## src/rtl/bcd_pkg.sv

```systemverilog
// Shared constants and helpers for the BCD up/down counter: segment glyphs and
// elaboration-time conversion of the decimal terminal count to packed BCD.
package bcd_pkg;

  localparam logic [6:0] SEG_BLANK = 7'h7F;
  localparam logic [3:0] DIGIT_MAX = 4'd9;

  // Active-low {g,f,e,d,c,b,a}; anything that is not a decimal digit goes dark.
  function automatic logic [6:0] seg_decode(input logic [3:0] bcd);
    logic [6:0] pattern;
    case (bcd)
      4'd0:    pattern = ~7'h3F;
      4'd1:    pattern = ~7'h06;
      4'd2:    pattern = ~7'h5B;
      4'd3:    pattern = ~7'h4F;
      4'd4:    pattern = ~7'h66;
      4'd5:    pattern = ~7'h6D;
      4'd6:    pattern = ~7'h7D;
      4'd7:    pattern = ~7'h07;
      4'd8:    pattern = ~7'h7F;
      4'd9:    pattern = ~7'h67;
      default: pattern = SEG_BLANK;
    endcase
    return pattern;
  endfunction

  function automatic logic [31:0] to_bcd(input int value, input int digits);
    logic [31:0] result;
    int          rem;
    result = '0;
    rem    = value;
    for (int i = 0; i < 8; i++) begin
      if (i < digits) begin
        result[4*i +: 4] = 4'(rem % 10);
        rem = rem / 10;
      end
    end
    return result;
  endfunction

endpackage

```

## src/rtl/bcd_digit.sv

```systemverilog
// One decade of the BCD chain: steps its digit when the decade below rolls over
// and passes its own carry (counting up) or borrow (counting down) upward.
import bcd_pkg::*;

module bcd_digit (
  input  logic [3:0] digit,
  input  logic       step,
  input  logic       up,
  input  logic       carry_in,
  output logic [3:0] next_digit,
  output logic       carry_out
);

  always_comb begin
    next_digit = digit;
    carry_out  = 1'b0;
    if (step && carry_in) begin
      if (up) begin
        if (digit >= DIGIT_MAX) begin
          next_digit = 4'd0;
          carry_out  = 1'b1;
        end else begin
          next_digit = digit + 4'd1;
        end
      end else begin
        if (digit == 4'd0) begin
          next_digit = DIGIT_MAX;
          carry_out  = 1'b1;
        end else begin
          next_digit = digit - 4'd1;
        end
      end
    end
  end

endmodule

```

## src/rtl/bcd_updown_counter.sv

```systemverilog
// N-digit BCD up/down counter with programmable modulus, validated synchronous
// load, wrap/load-error pulses and per-digit active-low 7-segment outputs.
import bcd_pkg::*;

module bcd_updown_counter #(
  parameter int DIGITS   = 3,
  parameter int MAX      = 999,
  parameter int BLANK_LZ = 1
) (
  input  logic                  clk,
  input  logic                  reset,
  input  logic                  en,
  input  logic                  up,
  input  logic                  load,
  input  logic [4*DIGITS-1:0]   d,
  output logic [4*DIGITS-1:0]   q,
  output logic                  tc,
  output logic                  wrap,
  output logic                  load_err,
  output logic [7*DIGITS-1:0]   seg
);

  localparam int              W         = 4 * DIGITS;
  localparam logic [31:0]     MAX_BCD32 = to_bcd(MAX, DIGITS);
  localparam logic [W-1:0]    MAX_BCD   = MAX_BCD32[W-1:0];

  logic [W-1:0]    count_next;
  logic [DIGITS:0] carry;
  logic            at_max;
  logic            at_zero;
  logic            wrap_hit;
  logic            nibbles_ok;
  logic            load_ok;

  assign carry[0] = 1'b1;

  for (genvar g = 0; g < DIGITS; g++) begin : g_digit
    bcd_digit u_digit (
      .digit      (q[4*g +: 4]),
      .step       (en),
      .up         (up),
      .carry_in   (carry[g]),
      .next_digit (count_next[4*g +: 4]),
      .carry_out  (carry[g+1])
    );
  end

  assign at_max  = (q == MAX_BCD);
  assign at_zero = (q == '0);
  assign tc      = en & (up ? at_max : at_zero);

  // Counting down, a borrow out of the top decade happens exactly when q is zero.
  assign wrap_hit = up ? at_max : carry[DIGITS];

  // With every nibble a valid decimal digit, packed BCD orders like the number.
  always_comb begin
    nibbles_ok = 1'b1;
    for (int i = 0; i < DIGITS; i++) begin
      if (d[4*i +: 4] > DIGIT_MAX) nibbles_ok = 1'b0;
    end
  end

  assign load_ok = nibbles_ok && (d <= MAX_BCD);

  always_ff @(posedge clk) begin
    if (reset) begin
      q        <= '0;
      wrap     <= 1'b0;
      load_err <= 1'b0;
    end else begin
      wrap     <= 1'b0;
      load_err <= 1'b0;
      if (load) begin
        if (load_ok) q <= d;
        else         load_err <= 1'b1;
      end else if (en) begin
        if (wrap_hit) begin
          q    <= up ? '0 : MAX_BCD;
          wrap <= 1'b1;
        end else begin
          q <= count_next;
        end
      end
    end
  end

  // Scan from the top digit down; digits above the first nonzero one go dark.
  always_comb begin : blank_scan
    logic seen;
    seen = 1'b0;
    seg  = '0;
    for (int i = DIGITS - 1; i >= 0; i--) begin
      if (q[4*i +: 4] != 4'd0) seen = 1'b1;
      if ((BLANK_LZ != 0) && !seen && (i != 0)) seg[7*i +: 7] = SEG_BLANK;
      else                                      seg[7*i +: 7] = seg_decode(q[4*i +: 4]);
    end
  end

endmodule

```

## config.mk

```make
export PLATFORM = asap7
export DESIGN_NAME = bcd_updown_counter
export DESIGN_NICKNAME = d
export VERILOG_FILES = /design/src/rtl/bcd_pkg.sv /design/src/rtl/bcd_digit.sv /design/src/rtl/bcd_updown_counter.sv
export SDC_FILE = /design/constraint.sdc
export NUM_CORES = 1
export LEC_CHECK = 0
export ABC_CLOCK_PERIOD_IN_PS = 830
export BUFFER_PORTS_ARGS = -buffer_cell BUFx4_ASAP7_75t_R
export CAP_MARGIN = 5
export CORE_ASPECT_RATIO = 1.25
export CORE_MARGIN = 1
export CORE_UTILIZATION = 30
export CORNER = BC
export DETAILED_ROUTE_END_ITERATION = 10
export GPL_ROUTABILITY_DRIVEN = 0
export PLACE_DENSITY = 0.59
export SYNTH_ARGS = -nofsm -noshare
export SYNTH_HDL_FRONTEND = slang
export SYNTH_HIERARCHICAL = 1
export SYNTH_MINIMUM_KEEP_SIZE = 0
export SYNTH_SLANG_ARGS = --single-unit
export TNS_END_PERCENT = 10
```

## constraint.sdc

```tcl
# times in ps, capacitances in fF
create_clock -name clk -period 830 [get_ports clk]
set_input_delay 166 -clock clk [delete_from_list [all_inputs] [get_ports clk]]
set_output_delay 166 -clock clk [all_outputs]
set_load 1 [all_outputs]
```

* Word-level counts from Yosys, hierarchy flattened
Memories as Yosys holds them, arrays and structs flattened. A register that Yosys moved wholly into a read port is not among the register bits.
Cells that the tools add are included.
** Word-level totals
- Output and inout bits :: 36
- Register bits after elaboration :: 14
- Logic and storage cells :: 86
- Memories :: 3
- Latch bits :: 0
- Memory bits (writable) :: 0
- Bits in read-only memories :: 336
- Input bits :: 17
** Operators by class
- Shift-type cells :: 0
- Add/sub/neg operators :: 6
- Div/mod/pow operators :: 0
- Order comparisons :: 7
- Bitwise gates (word level) :: 3
- Reductions and logical operators :: 17
- Equal/unequal tests :: 2
- $mul :: 0
- Multiplexer cells :: 43
** Memory list
- (name not given) :: depth 16, width 7, read ports 1, clocked after memory_dff 1, wr ports 0, RTL line bcd_pkg.sv:11 : case (bcd)
- (name not given) :: depth 16, width 7, read ports 1, clocked after memory_dff 1, wr ports 0, RTL line bcd_pkg.sv:11
- (name not given) :: depth 16, width 7, read ports 1, clocked after memory_dff 1, wr ports 0, RTL line bcd_pkg.sv:11
** Operators with widths (count)
- two-way mux 4 bit :: 17
- two-way mux 12 bit :: 5
- two-way mux 1 bit :: 19
- two-way mux 7 bit :: 2
- adder 4 x 1 -> 4 bit, second input constant :: 3
- == test 12 bit, second input constant :: 1
- greater-or-equal comparator 4 bit, second input constant :: 3
- greater-than comparator 4 bit, second input constant :: 3
- <= comparator 12 bit, second input constant :: 1
- zero test 12 bit :: 1
- zero test 4 bit :: 3
- subtractor 4 x 1 -> 4 bit, second input constant :: 3
- nonzero test 4 bit :: 2
- AND reduction 3 bit :: 2
- nonzero test 3 bit :: 2
- logical AND 1 bit :: 3
- OR reduction 3 bit :: 1
- inequality test 2 x 1 -> 1 bit, second input constant :: 1
- NOT 1 bit :: 2
- AND reduction 2 bit :: 1
- nonzero test 2 bit :: 1
- OR reduction 2 bit :: 1
- AND 1 bit :: 1

* Logic depth before layout (Yosys ltp)
Gate-level depths: netlist (run 1).
- Word-level depth :: 14
- Depth in mapped cells :: 19
- Gate-level depth less buffers :: 17

* Cells and area by module
The synthesis (run 1) kept the hierarchy.
** By module, submodules not included
- bcd_updown_counter :: times used 1, area each 30.516 µm², cells an instance 251, sequential area each 10.206 µm²
- bcd_digit :: times used 3, area each 4.228 µm², cells an instance 41, sequential area each 0.000 µm²

* Worst setup path after synthesis (run 1)
No wires, ideal clock.
- Path kind :: input to register
- Start point :: input up
- End point :: register (tool-made name)
- Stages :: 17
- Path slack :: 365.2 ps
- Arrival time :: 449.4 ps
- Path buffers :: 2
- Required time :: 814.6 ps
- Library setup time :: 15.4 ps
- Cells stage by stage :: BUFx6f OR3x1 INVx1 OA21x2 AND2x4 OA21x2 AND2x4 AND3x1 AO32x1 AO221x1 OAI21x1 AO221x1 AO21x1 BUFx3 INVx1 AND2x2 AO221x1
** RTL lines
- start, declared :: RTL line bcd_updown_counter.sv:13 : input logic up,

* Worst setup path after layout (run 1)
- Start point :: input up
- End point :: output tc
** On the way
- Cells in the longest elaborated chain, start to end :: 2
** Ends and longest elaborated chain
- two-way mux 1 bit :: RTL line bcd_updown_counter.sv:50 : assign tc = en & (up ? at_max : at_zero);
- AND 1 bit :: RTL line bcd_updown_counter.sv:50
- end, declared :: RTL line bcd_updown_counter.sv:17 : output logic tc,
No other way between the ends.

==> results of run 1 <==
## logic make-up after synthesis
family                 count (synthesis)  synth area share (%)
XOR/XNOR                               3                  1.11
buffers and inverters                 88                  14.2
AO/OA/AOI/OAI                        127                  35.3
other                                  1                 0.101
AND/OR/NAND/NOR                      120                  25.6
flip-flops                            35                  23.6
## synth_stat cells (6+ instances only)
master,n
DFFHQNx1_ASAP7_75t_R,35
NOR2x1_ASAP7_75t_R,9
OA211x2_ASAP7_75t_R,17
BUFx6f_ASAP7_75t_R,13
INVx1_ASAP7_75t_R,45
OA21x2_ASAP7_75t_R,22
OR3x1_ASAP7_75t_R,28
BUFx2_ASAP7_75t_R,9
AOI21x1_ASAP7_75t_R,7
AND3x1_ASAP7_75t_R,19
AND2x2_ASAP7_75t_R,18
NAND2x1_ASAP7_75t_R,26
AO21x1_ASAP7_75t_R,17
AND2x4_ASAP7_75t_R,6
OAI21x1_ASAP7_75t_R,19
AO32x1_ASAP7_75t_R,10
AO221x1_ASAP7_75t_R,17
INVx2_ASAP7_75t_R,9
## power groups by stage
stage / Clock, µW / Sequential, µW / Combinational [µW]
2_1_floorplan: 0 / 80.9 / 69.9
3_3_place_gp: 0 / 81.5 / 90.6
3_5_place_dp: 0 / 81.4 / 91.0
4_1_cts: 48.4 / 79.2 / 91.2
5_1_grt: 50.4 / 79.5 / 95.3
6_report: 47.4 / 79.2 / 90.6
## layout make-up
cell class	count	area, µm²	area share [%]
Timing Repair Buffer	52	5.31	10.8
Tap cell	98	2.86	5.81
Clock inverter	1	0.0729	0.148
Multi-Input combinational cell	250	26.8	54.5
Inverter	60	3.02	6.13
Clock buffer	7	0.860	1.75
Sequential cell	35	10.2	20.7
Tie cell	2	0.0875	0.178
## per-stage QoR
stage | power (µW) | area, µm² | hold slack [ps]
after floorplan | 151 | 43.2 | 56.1
after global placement | 172 | 48.3 | 64.3
after detailed placement | 172 | 48.3 | 63.6
after CTS | 219 | 49.2 | 64.0
after global routing | 225 | 49.2 | 68.0
final | 217 | 49.2 | 64.5
## routing by layer
metal,vias to the layer above,global-route usage (%),share of wire [%]
M5,0,1.90,3.3
M1,1382,-,-
M4,34,1.09,6.8
M3,194,11.1,50
M2,1750,13.0,40
M6,0,0,0
M7,-,0,0
## worst register-to-register path: cells and delay by family, from the launching register on
kind            cells  stage delay, ps
compound gates      8             162
buf+inv             3              61
flops               1              48
simple gates        6             137
## cell usage in the layout (no fill, tap or decap), drive strengths merged
master,synthesis,layout
TIEHI,1,2
AND5,1,1
OR3,29,29
OR2,3,3
AOI22,1,1
OA31,3,3
OAI21,19,19
OR4,4,4
OA22,3,3
OR5,1,1
AO32,10,10
XNOR2,3,3
AO22,4,4
OA211,17,17
DFFHQN,35,35
AOI211,1,1
AOI21,7,7
AND4,3,3
AO221,20,20
INV,60,61
AND2,24,24
OAI22,1,1
AND3,19,19
NOR2,10,10
AO21,18,18
OA21,22,22
BUF,28,59
OA222,1,1
NAND2,26,26
## worst paths after layout
kind / start / endpoint / slack [ps]
worst min-delay path: q[8]$_SDFFE_PP0P_ / q[8]$_SDFFE_PP0P_ / 64
worst max-delay path: up / tc / 322
worst min register to register: q[8]$_SDFFE_PP0P_ / q[8]$_SDFFE_PP0P_ / 64
worst max register to register: q[0]$_SDFFE_PP0P_ / flip-flop / 417
==> out/summary.md, run 1 <==
## Cells and area
- **share of post-route cells with drive strength above 1** 38.6%
- **number of nets in the finished design** 423
- **utilization after layout** 34.8%
- **FILL cells** 705
- **number of inserted diodes** 0
- **final non-filler cell total** 505
- **relative area change from synthesis to final layout** 13.9%

## Setup path
- **master of the slowest instance on the critical path** OR4x1_ASAP7_75t_R
- **number of buffers and inverters on the critical path** 3
- **kind of end point of the critical path** output pin
- **Worst Path Arrival** 342 ps
- **Required @ worst endpoint** 664 ps
- **Critical Path Start Type** input pin
- **Setup CP Type** input pin to output pin
- **maximum single-stage delay on the critical path** 57 ps
- **maximum fanout encountered on the critical timing path** 31
- **list of cells traversed by the critical path** BUFx4 > INVx1 > OR4x1 > NOR2x1 > OA21x2 > BUFx4
- **number of cells on the worst reg-to-reg path** 17
- **cell type with the highest occurrence count on the critical path** BUFx4_ASAP7_75t_R
- **number of cells on the critical path** 6
- **kind of cell adding the most delay to the critical path** simple AND/OR/NAND/NOR gates

## Power
- **power dissipated by switching net loads** 69.2 µW
- **Cell Pwr Density** 4420 nW/µm²
- **clock share of power** 21.8%
- **Leakage** 0.0323 µW
- **logic gate share of total power** 41.7%
- **net switching share of the total power** 31.8%
- **IR drop worst, VDD** 0.00203 V
- **sequential group share of total power** 36.5%
- **internal power** 148 µW

## Placement
- **IO Port Bufs** 52
- **worst-case setup slack after placement** 312 ps
- **DPL Wire Length** 719 µm
- **post-placement cell count** 497

## Flow run
- **Max Cap Viol** 0

## Floorplanning
- **Die W** 12.7 µm
- **area enclosed by the die boundary** 196 µm²
- **num rows** 49
- **vertical die dimension** 15.4 µm
- **number of top-level design ports** 53
- **Core Box Area** 141 µm²
- **Initial Utilization** 30.5%

## Yosys
- **post-synthesis sequential element count** 35
- **area share of the largest cell type after synthesis** 23.6%
- **mean area per synthesized cell** 0.116 µm²
- **Synth cell types** 40
- **dominant synthesized flop cell** DFFHQNx1_ASAP7_75t_R
- **FFs w/ async S/R, synth** 0%
- **number of standard cells after synthesis** 374
- **area of the mapped netlist** 43.2 µm²
- **YS warnings** 35
- **top post-synthesis cells by area** DFFHQNx1_ASAP7_75t_R 24%, AO221x1_ASAP7_75t_R 5.7%, OR3x1_ASAP7_75t_R 5.7%
- **sequential cell area fraction in the yosys report** 23.6%
- **cell accounting for the most synthesized area** DFFHQNx1_ASAP7_75t_R

## Clock network
- **clock latency of the later-clocked register in the worst-skew pair** 41 ps
- **hold bufs inserted after CTS** 0
- **Clock transition at path regs** 16 ps
- **clock tree from TritonCTS** built
- **TritonCTS buffer count** 5
- **master cell of the clock root buffer** BUFx4_ASAP7_75t_R
- **Clock Sinks** 35
- **Post CTS Setup Buffer Count** 0
- **depth of the CTS H-tree** 2
- **clock tree buffer depth** 2
- **number of gates resized after CTS** 0

## Drt
- **via count** 3360
- **per-cell via count in the routed design** 6.65
- **number of optimization iterations in the first detailed-route pass** 6
- **drt initial violations** 163
- **Routed wire per std cell** 1.79 µm
- **antenna-violating nets left** 0
- **routed length on M4** 61 µm
- **post-route DRC violation count** 0
- **Routed M2 length** 362 µm
- **Post-Route WL** 903 µm
- **wire length on M3** 449 µm

## Global routing
- **total track usage** 5.57%
- **maximum number of pins on one net before global-route repair** 32
- **vias in the first global route** 3041
- **total congestion overflow after global routing** 0
- **first-pass GRT wire length** 1460 µm

## Run status
- **status** complete, no violations

## STA
- **post-route minimum period** 508 ps
- **final setup violating endpoints** 0
- **total count of hold-check failures in the final report** 0
- **unrepaired setup endpoints after global routing** no
- **Slew Viols, Final** 0
- **pin slew with the least headroom to its limit** 73.1 ps
- **Setup Skew** 2.63 ps
- **max_slew headroom** 77.2%
- **top achievable clock speed** 1970 MHz
- **Fin Setup TNS** 0 ps
- **final worst-path cycle share** 61.2%
- **final setup slack of the worst path** 322 ps

## Worst hold path
- **count of cells along the worst hold path** 2
- **classification of the worst-slack hold path** flip-flop to flip-flop

No activity file was read; power rests on OpenSTA's default activity.
==> run 2, diff against run 1 <==
ABC_CLOCK_PERIOD_IN_PS = 430   (was 830)
PLACE_DENSITY = 0.61   (was 0.59)
clock period = 430 ps   (was 830 ps; I/O delays follow)
==> out/summary.md, run 2 (synthesis results as in run 1) <==
## Drt
- **via count** 3406
- **drt initial violations** 145
- **number of optimization iterations in the first detailed-route pass** 4
- **per-cell via count in the routed design** 6.61
- **Routed wire per std cell** 1.80 µm
- **antenna-violating nets left** 0
- **post-route DRC violation count** 0
- **Post-Route WL** 927 µm
- **routed length on M4** 56 µm
- **Routed M2 length** 380 µm
- **wire length on M3** 462 µm

## Setup path
- **Required @ worst endpoint** 344 ps
- **Worst Path Arrival** 302 ps
- **maximum fanout encountered on the critical timing path** 11
- **Critical Path Start Type** flip-flop
- **kind of end point of the critical path** output pin
- **Setup CP Type** flip-flop to output pin
- **number of cells on the worst reg-to-reg path** 15

## Clock network
- **Clock transition at path regs** 18 ps
- **number of gates resized after CTS** 0
- **clock tree from TritonCTS** built
- **TritonCTS buffer count** 5
- **Clock Sinks** 35
- **Post CTS Setup Buffer Count** 0
- **depth of the CTS H-tree** 2
- **clock tree buffer depth** 2
- **hold bufs inserted after CTS** 0
- **clock latency of the later-clocked register in the worst-skew pair** 42 ps
- **master cell of the clock root buffer** BUFx4_ASAP7_75t_R

## Cells and area
- **relative area change from synthesis to final layout** 16.1%
- **share of post-route cells with drive strength above 1** 40.0%
- **utilization after layout** 35.4%
- **number of inserted diodes** 0
- **most used cells in the layout excluding fill and tap cells** 57 x BUFx4_ASAP7_75t_R, 45 x INVx1_ASAP7_75t_R, 35 x DFFHQNx1_ASAP7_75t_R
- **most frequent standard cell in the layout excluding fill and tap cells** BUFx4_ASAP7_75t_R
- **number of nets in the finished design** 433
- **FILL cells** 700
- **post-route standard cell area excluding fillers** 50.1 µm²

## Floorplanning
- **number of top-level design ports** 53
- **Initial Utilization** 30.5%
- **Core Box Area** 141 µm²
- **area enclosed by the die boundary** 196 µm²
- **num rows** 49
- **vertical die dimension** 15.4 µm
- **Die W** 12.7 µm

## STA
- **final setup slack of the worst path** 42.0 ps
- **total count of hold-check failures in the final report** 0
- **Setup Skew** 2.94 ps
- **Slew Viols, Final** 0
- **max_slew headroom** 76.2%
- **pin slew with the least headroom to its limit** 76.0 ps
- **final worst-path cycle share** 90.2%
- **worst hold slack** 63.6 ps
- **Fin Setup TNS** 0 ps
- **final setup violating endpoints** 0
- **post-route minimum period** 388 ps
- **unrepaired setup endpoints after global routing** no
- **top achievable clock speed** 2580 MHz

## Placement
- **IO Port Bufs** 52
- **area after detailed placement** 49.2 µm²
- **worst-case setup slack after placement** 32.6 ps
- **DPL Wire Length** 738 µm

## Worst hold path
- **classification of the worst-slack hold path** flip-flop to flip-flop
- **count of cells along the worst hold path** 2

## Power
- **Leakage** 0.0332 µW
- **IR drop worst, VDD** 0.00302 V
- **Cell Pwr Density** 8460 nW/µm²

## Global routing
- **vias in the first global route** 3080
- **maximum number of pins on one net before global-route repair** 30
- **first-pass GRT wire length** 1480 µm
- **total track usage** 5.64%
- **total congestion overflow after global routing** 0

## Flow run
- **Max Cap Viol** 0

## Run status
- **status** complete, no violations

[run 2: final cells by class]
class | instances | area, µm² | share of cell area [%]
Clock buffer | 7 | 0.860 | 1.72
Clock inverter | 1 | 0.0729 | 0.145
Inverter | 60 | 3.02 | 6.02
Multi-Input combinational cell | 250 | 26.8 | 53.4
Sequential cell | 35 | 10.2 | 20.4
Tap cell | 98 | 2.86 | 5.70
Tie cell | 2 | 0.0875 | 0.174
Timing Repair Buffer | 62 | 6.24 | 12.4
[run 2: routing by layer]
layer	global-route usage, %	vias to the layer above	share of wire, %
M1	-	1402	-
M2	13.7	1782	41
M3	11.0	193	50
M4	0.866	29	6.0
M5	1.77	0	3.0
M6	0	0	0
M7	0	-	0
[run 2: worst paths after layout]
path                     start                end  slack, ps
max          q[9]$_SDFFE_PP0P_                 tc         42
max reg2reg  q[0]$_SDFFE_PP0P_     seg[3]$_DFF_P_         46
min          q[8]$_SDFFE_PP0P_  q[8]$_SDFFE_PP0P_         64
min reg2reg  q[8]$_SDFFE_PP0P_  q[8]$_SDFFE_PP0P_         64
[run 2: metrics by stage]
stage,std cells,total power [µW]
after floorplan,375,291
after global placement,507,337
after detailed placement,507,337
after global routing,515,439
after CTS,515,428
final,515,424
[run 2: report_power, final]
part	switching, µW	total [µW]	internal [µW]	leakage (µW)
sequential	7.15	153	146	0.00559
clock	41.8	92.0	50.2	0.000745
combinational	86.1	179	93.2	0.0268
total	135	424	289	0.0332
[run 2: critical path, stage by stage, from the launching register on]
cell                  delay, ps
DFFHQNx1_ASAP7_75t_R         42
INVx1_ASAP7_75t_R            27
OR4x1_ASAP7_75t_R            57
OR5x1_ASAP7_75t_R            38
BUFx3_ASAP7_75t_R            21
INVx1_ASAP7_75t_R             9
AND5x1_ASAP7_75t_R           31
OA21x2_ASAP7_75t_R           17
BUFx4_ASAP7_75t_R            17
==> run 3, diff against run 2 <==
--- a/config.mk
+++ b/config.mk
@@ -7,3 +7,3 @@
 export LEC_CHECK = 0
-export ABC_CLOCK_PERIOD_IN_PS = 430
+export ABC_CLOCK_PERIOD_IN_PS = 470
 export BUFFER_PORTS_ARGS = -buffer_cell BUFx4_ASAP7_75t_R
@@ -16,3 +16,3 @@
 export GPL_ROUTABILITY_DRIVEN = 0
-export PLACE_DENSITY = 0.61
+export PLACE_DENSITY = 0.59
 export SYNTH_ARGS = -nofsm -noshare
==> constraint.sdc (replaced) <==
# times in ps, capacitances in fF
create_clock -name clk -period 470 [get_ports clk]
set_input_delay 23.5 -clock clk [delete_from_list [all_inputs] [get_ports clk]]
set_output_delay 23.5 -clock clk [all_outputs]
set_load 1 [all_outputs]
==> out/summary.md, run 3 (synthesis results as in run 1) <==
## Clock network
- **TritonCTS buffer count** 5
- **depth of the CTS H-tree** 2
- **clock tree from TritonCTS** built
- **clock tree buffer depth** 2
- **number of gates resized after CTS** 0
- **Post CTS Setup Buffer Count** 0
- **master cell of the clock root buffer** BUFx4_ASAP7_75t_R
- **Clock transition at path regs** 17 ps
- **clock latency of the later-clocked register in the worst-skew pair** 41 ps
- **hold bufs inserted after CTS** 0
- **Clock Sinks** 35

## Power
- **net switching share of the total power** 31.9%
- **Leakage** 0.0322 µW
- **Cell Pwr Density** 7780 nW/µm²
- **IR drop worst, VDD** 0.00261 V
- **sequential group share of total power** 36.6%
- **internal power** 261 µW
- **logic gate share of total power** 41.8%
- **clock share of power** 21.6%
- **power dissipated by switching net loads** 122 µW

## Cells and area
- **share of post-route cells with drive strength above 1** 38.6%
- **most used cells in the layout excluding fill and tap cells** 57 x BUFx4_ASAP7_75t_R, 45 x INVx1_ASAP7_75t_R, 35 x DFFHQNx1_ASAP7_75t_R
- **final non-filler cell total** 505
- **multi-input combinational cell area** 26.8 µm²
- **most frequent standard cell in the layout excluding fill and tap cells** BUFx4_ASAP7_75t_R
- **number of nets in the finished design** 423
- **FILL cells** 741
- **register cell area after layout** 10.2 µm²
- **number of inserted diodes** 0
- **utilization after layout** 34.8%
- **relative area change from synthesis to final layout** 13.8%

## STA
- **max_slew headroom** 76.6%
- **total count of hold-check failures in the final report** 0
- **top achievable clock speed** 2460 MHz
- **Slew Viols, Final** 0
- **unrepaired setup endpoints after global routing** no
- **Fin Setup TNS** 0 ps
- **post-route minimum period** 407 ps
- **pin slew with the least headroom to its limit** 74.8 ps
- **Setup Skew** 2.63 ps
- **final setup violating endpoints** 0
- **final worst-path cycle share** 86.6%

## Global routing
- **first-pass GRT wire length** 1500 µm
- **vias in the first global route** 3116
- **maximum number of pins on one net before global-route repair** 32
- **total track usage** 5.70%
- **total congestion overflow after global routing** 0

## Run status
- **status** complete, no violations

## Setup path
- **master of the slowest instance on the critical path** DFFHQNx1_ASAP7_75t_R
- **maximum single-stage delay on the critical path** 46 ps
- **list of cells traversed by the critical path** INVx1 > OR3x1 > OR3x1 > INVx1 > OA21x2 > AND2x4 > OA21x2 > AND2x4 > AND3x1 > AO32x1 > AO221x1 > OAI21x1 > AO221x1 > AO21x1 > INVx1 > AND2x2 > AO221x1
- **Critical Path Start Type** flip-flop
- **Setup CP Type** flip-flop to flip-flop
- **kind of end point of the critical path** flip-flop
- **maximum fanout encountered on the critical timing path** 9
- **Worst Path Arrival** 441 ps
- **Required @ worst endpoint** 504 ps

## Drt
- **via count** 3368
- **Routed M2 length** 354 µm
- **Post-Route WL** 927 µm
- **wire length on M3** 463 µm
- **drt initial violations** 132
- **post-route DRC violation count** 0
- **number of optimization iterations in the first detailed-route pass** 3
- **per-cell via count in the routed design** 6.67
- **routed length on M4** 73 µm
- **Routed wire per std cell** 1.84 µm
- **antenna-violating nets left** 0

## Floorplanning
- **num rows** 49
- **number of top-level design ports** 53
- **Core Box Area** 141 µm²
- **Initial Utilization** 30.5%
- **Die W** 12.7 µm
- **area enclosed by the die boundary** 196 µm²
- **vertical die dimension** 15.4 µm

## Placement
- **DPL Wire Length** 726 µm
- **post-placement cell count** 497
- **IO Port Bufs** 52

## Flow run
- **Max Cap Viol** 0

## Worst hold path
- **classification of the worst-slack hold path** input pin to flip-flop

[run 3: cell count changes in the layout (fill, tap and decap cells not counted)]
cell                previous run  this run
BUFx3_ASAP7_75t_R              9         0
BUFx2_ASAP7_75t_R              0         2
BUFx4f_ASAP7_75t_R             1         0
BUFx6f_ASAP7_75t_R             1         0
INVx3_ASAP7_75t_R              4         3
[run 3: area by class of cell]
class | count | share of cell area (%)
multi-input cells | 250 | 54.5
flip-flops and latches | 35 | 20.8
repair buffers | 52 | 10.8
inverters | 60 | 6.14
well taps | 98 | 5.81
clock buffers | 8 | 1.81
tie cells | 2 | 0.178
[run 3: path summary, 6_finish.rpt]
path / from / to / slack [ps] / cells after the start
setup / recovery: q[0]$_SDFFE_PP0P_ / flip-flop / 63 / 17
hold / removal: load / load_err$_SDFF_PP0_ / 9 / 2
setup reg to reg: q[0]$_SDFFE_PP0P_ / flip-flop / 63 / 17
hold reg to reg: q[8]$_SDFFE_PP0P_ / q[8]$_SDFFE_PP0P_ / 65 / 2
[run 3: routing by layer]
layer	track usage, %	up-vias	part of all wire [%]
M4	1.45	32	7.9
M2	12.5	1775	38
M7	0	-	0
M6	0	0	0
M5	2.16	0	3.9
M3	11.5	179	50
M1	-	1382	-
[run 3: stage by stage]
stage	hold slack (ps)	power [µW]	instance area, µm²	setup slack, ps
after floorplan	36.8	266	43.2	87.6
after global placement	52.0	304	48.3	67.1
after detailed placement	51.2	305	48.3	60.7
after CTS	6.29	386	49.2	62.8
after global routing	6.76	396	49.2	46.8
final	8.95	383	49.2	62.8
[run 3: power groups by stage]
| stage | combinational [µW] | sequential (µW) | clock (µW) |
|---|---|---|---|
| final | 160 | 140 | 82.7 |
| after global routing | 168 | 141 | 87.7 |
| after CTS | 161 | 140 | 84.4 |
| after detailed placement | 161 | 144 | 0 |
| after global placement | 160 | 144 | 0 |
| after floorplan | 123 | 143 | 0 |
[run 3: critical path: cells and delay by family (launching register included)]
family | cells | cell delay [ps]
AO/OA/AOI/OAI | 8 | 159
AND/OR/NAND/NOR | 6 | 133
buffers and inverters | 3 | 57
flip-flops | 1 | 46
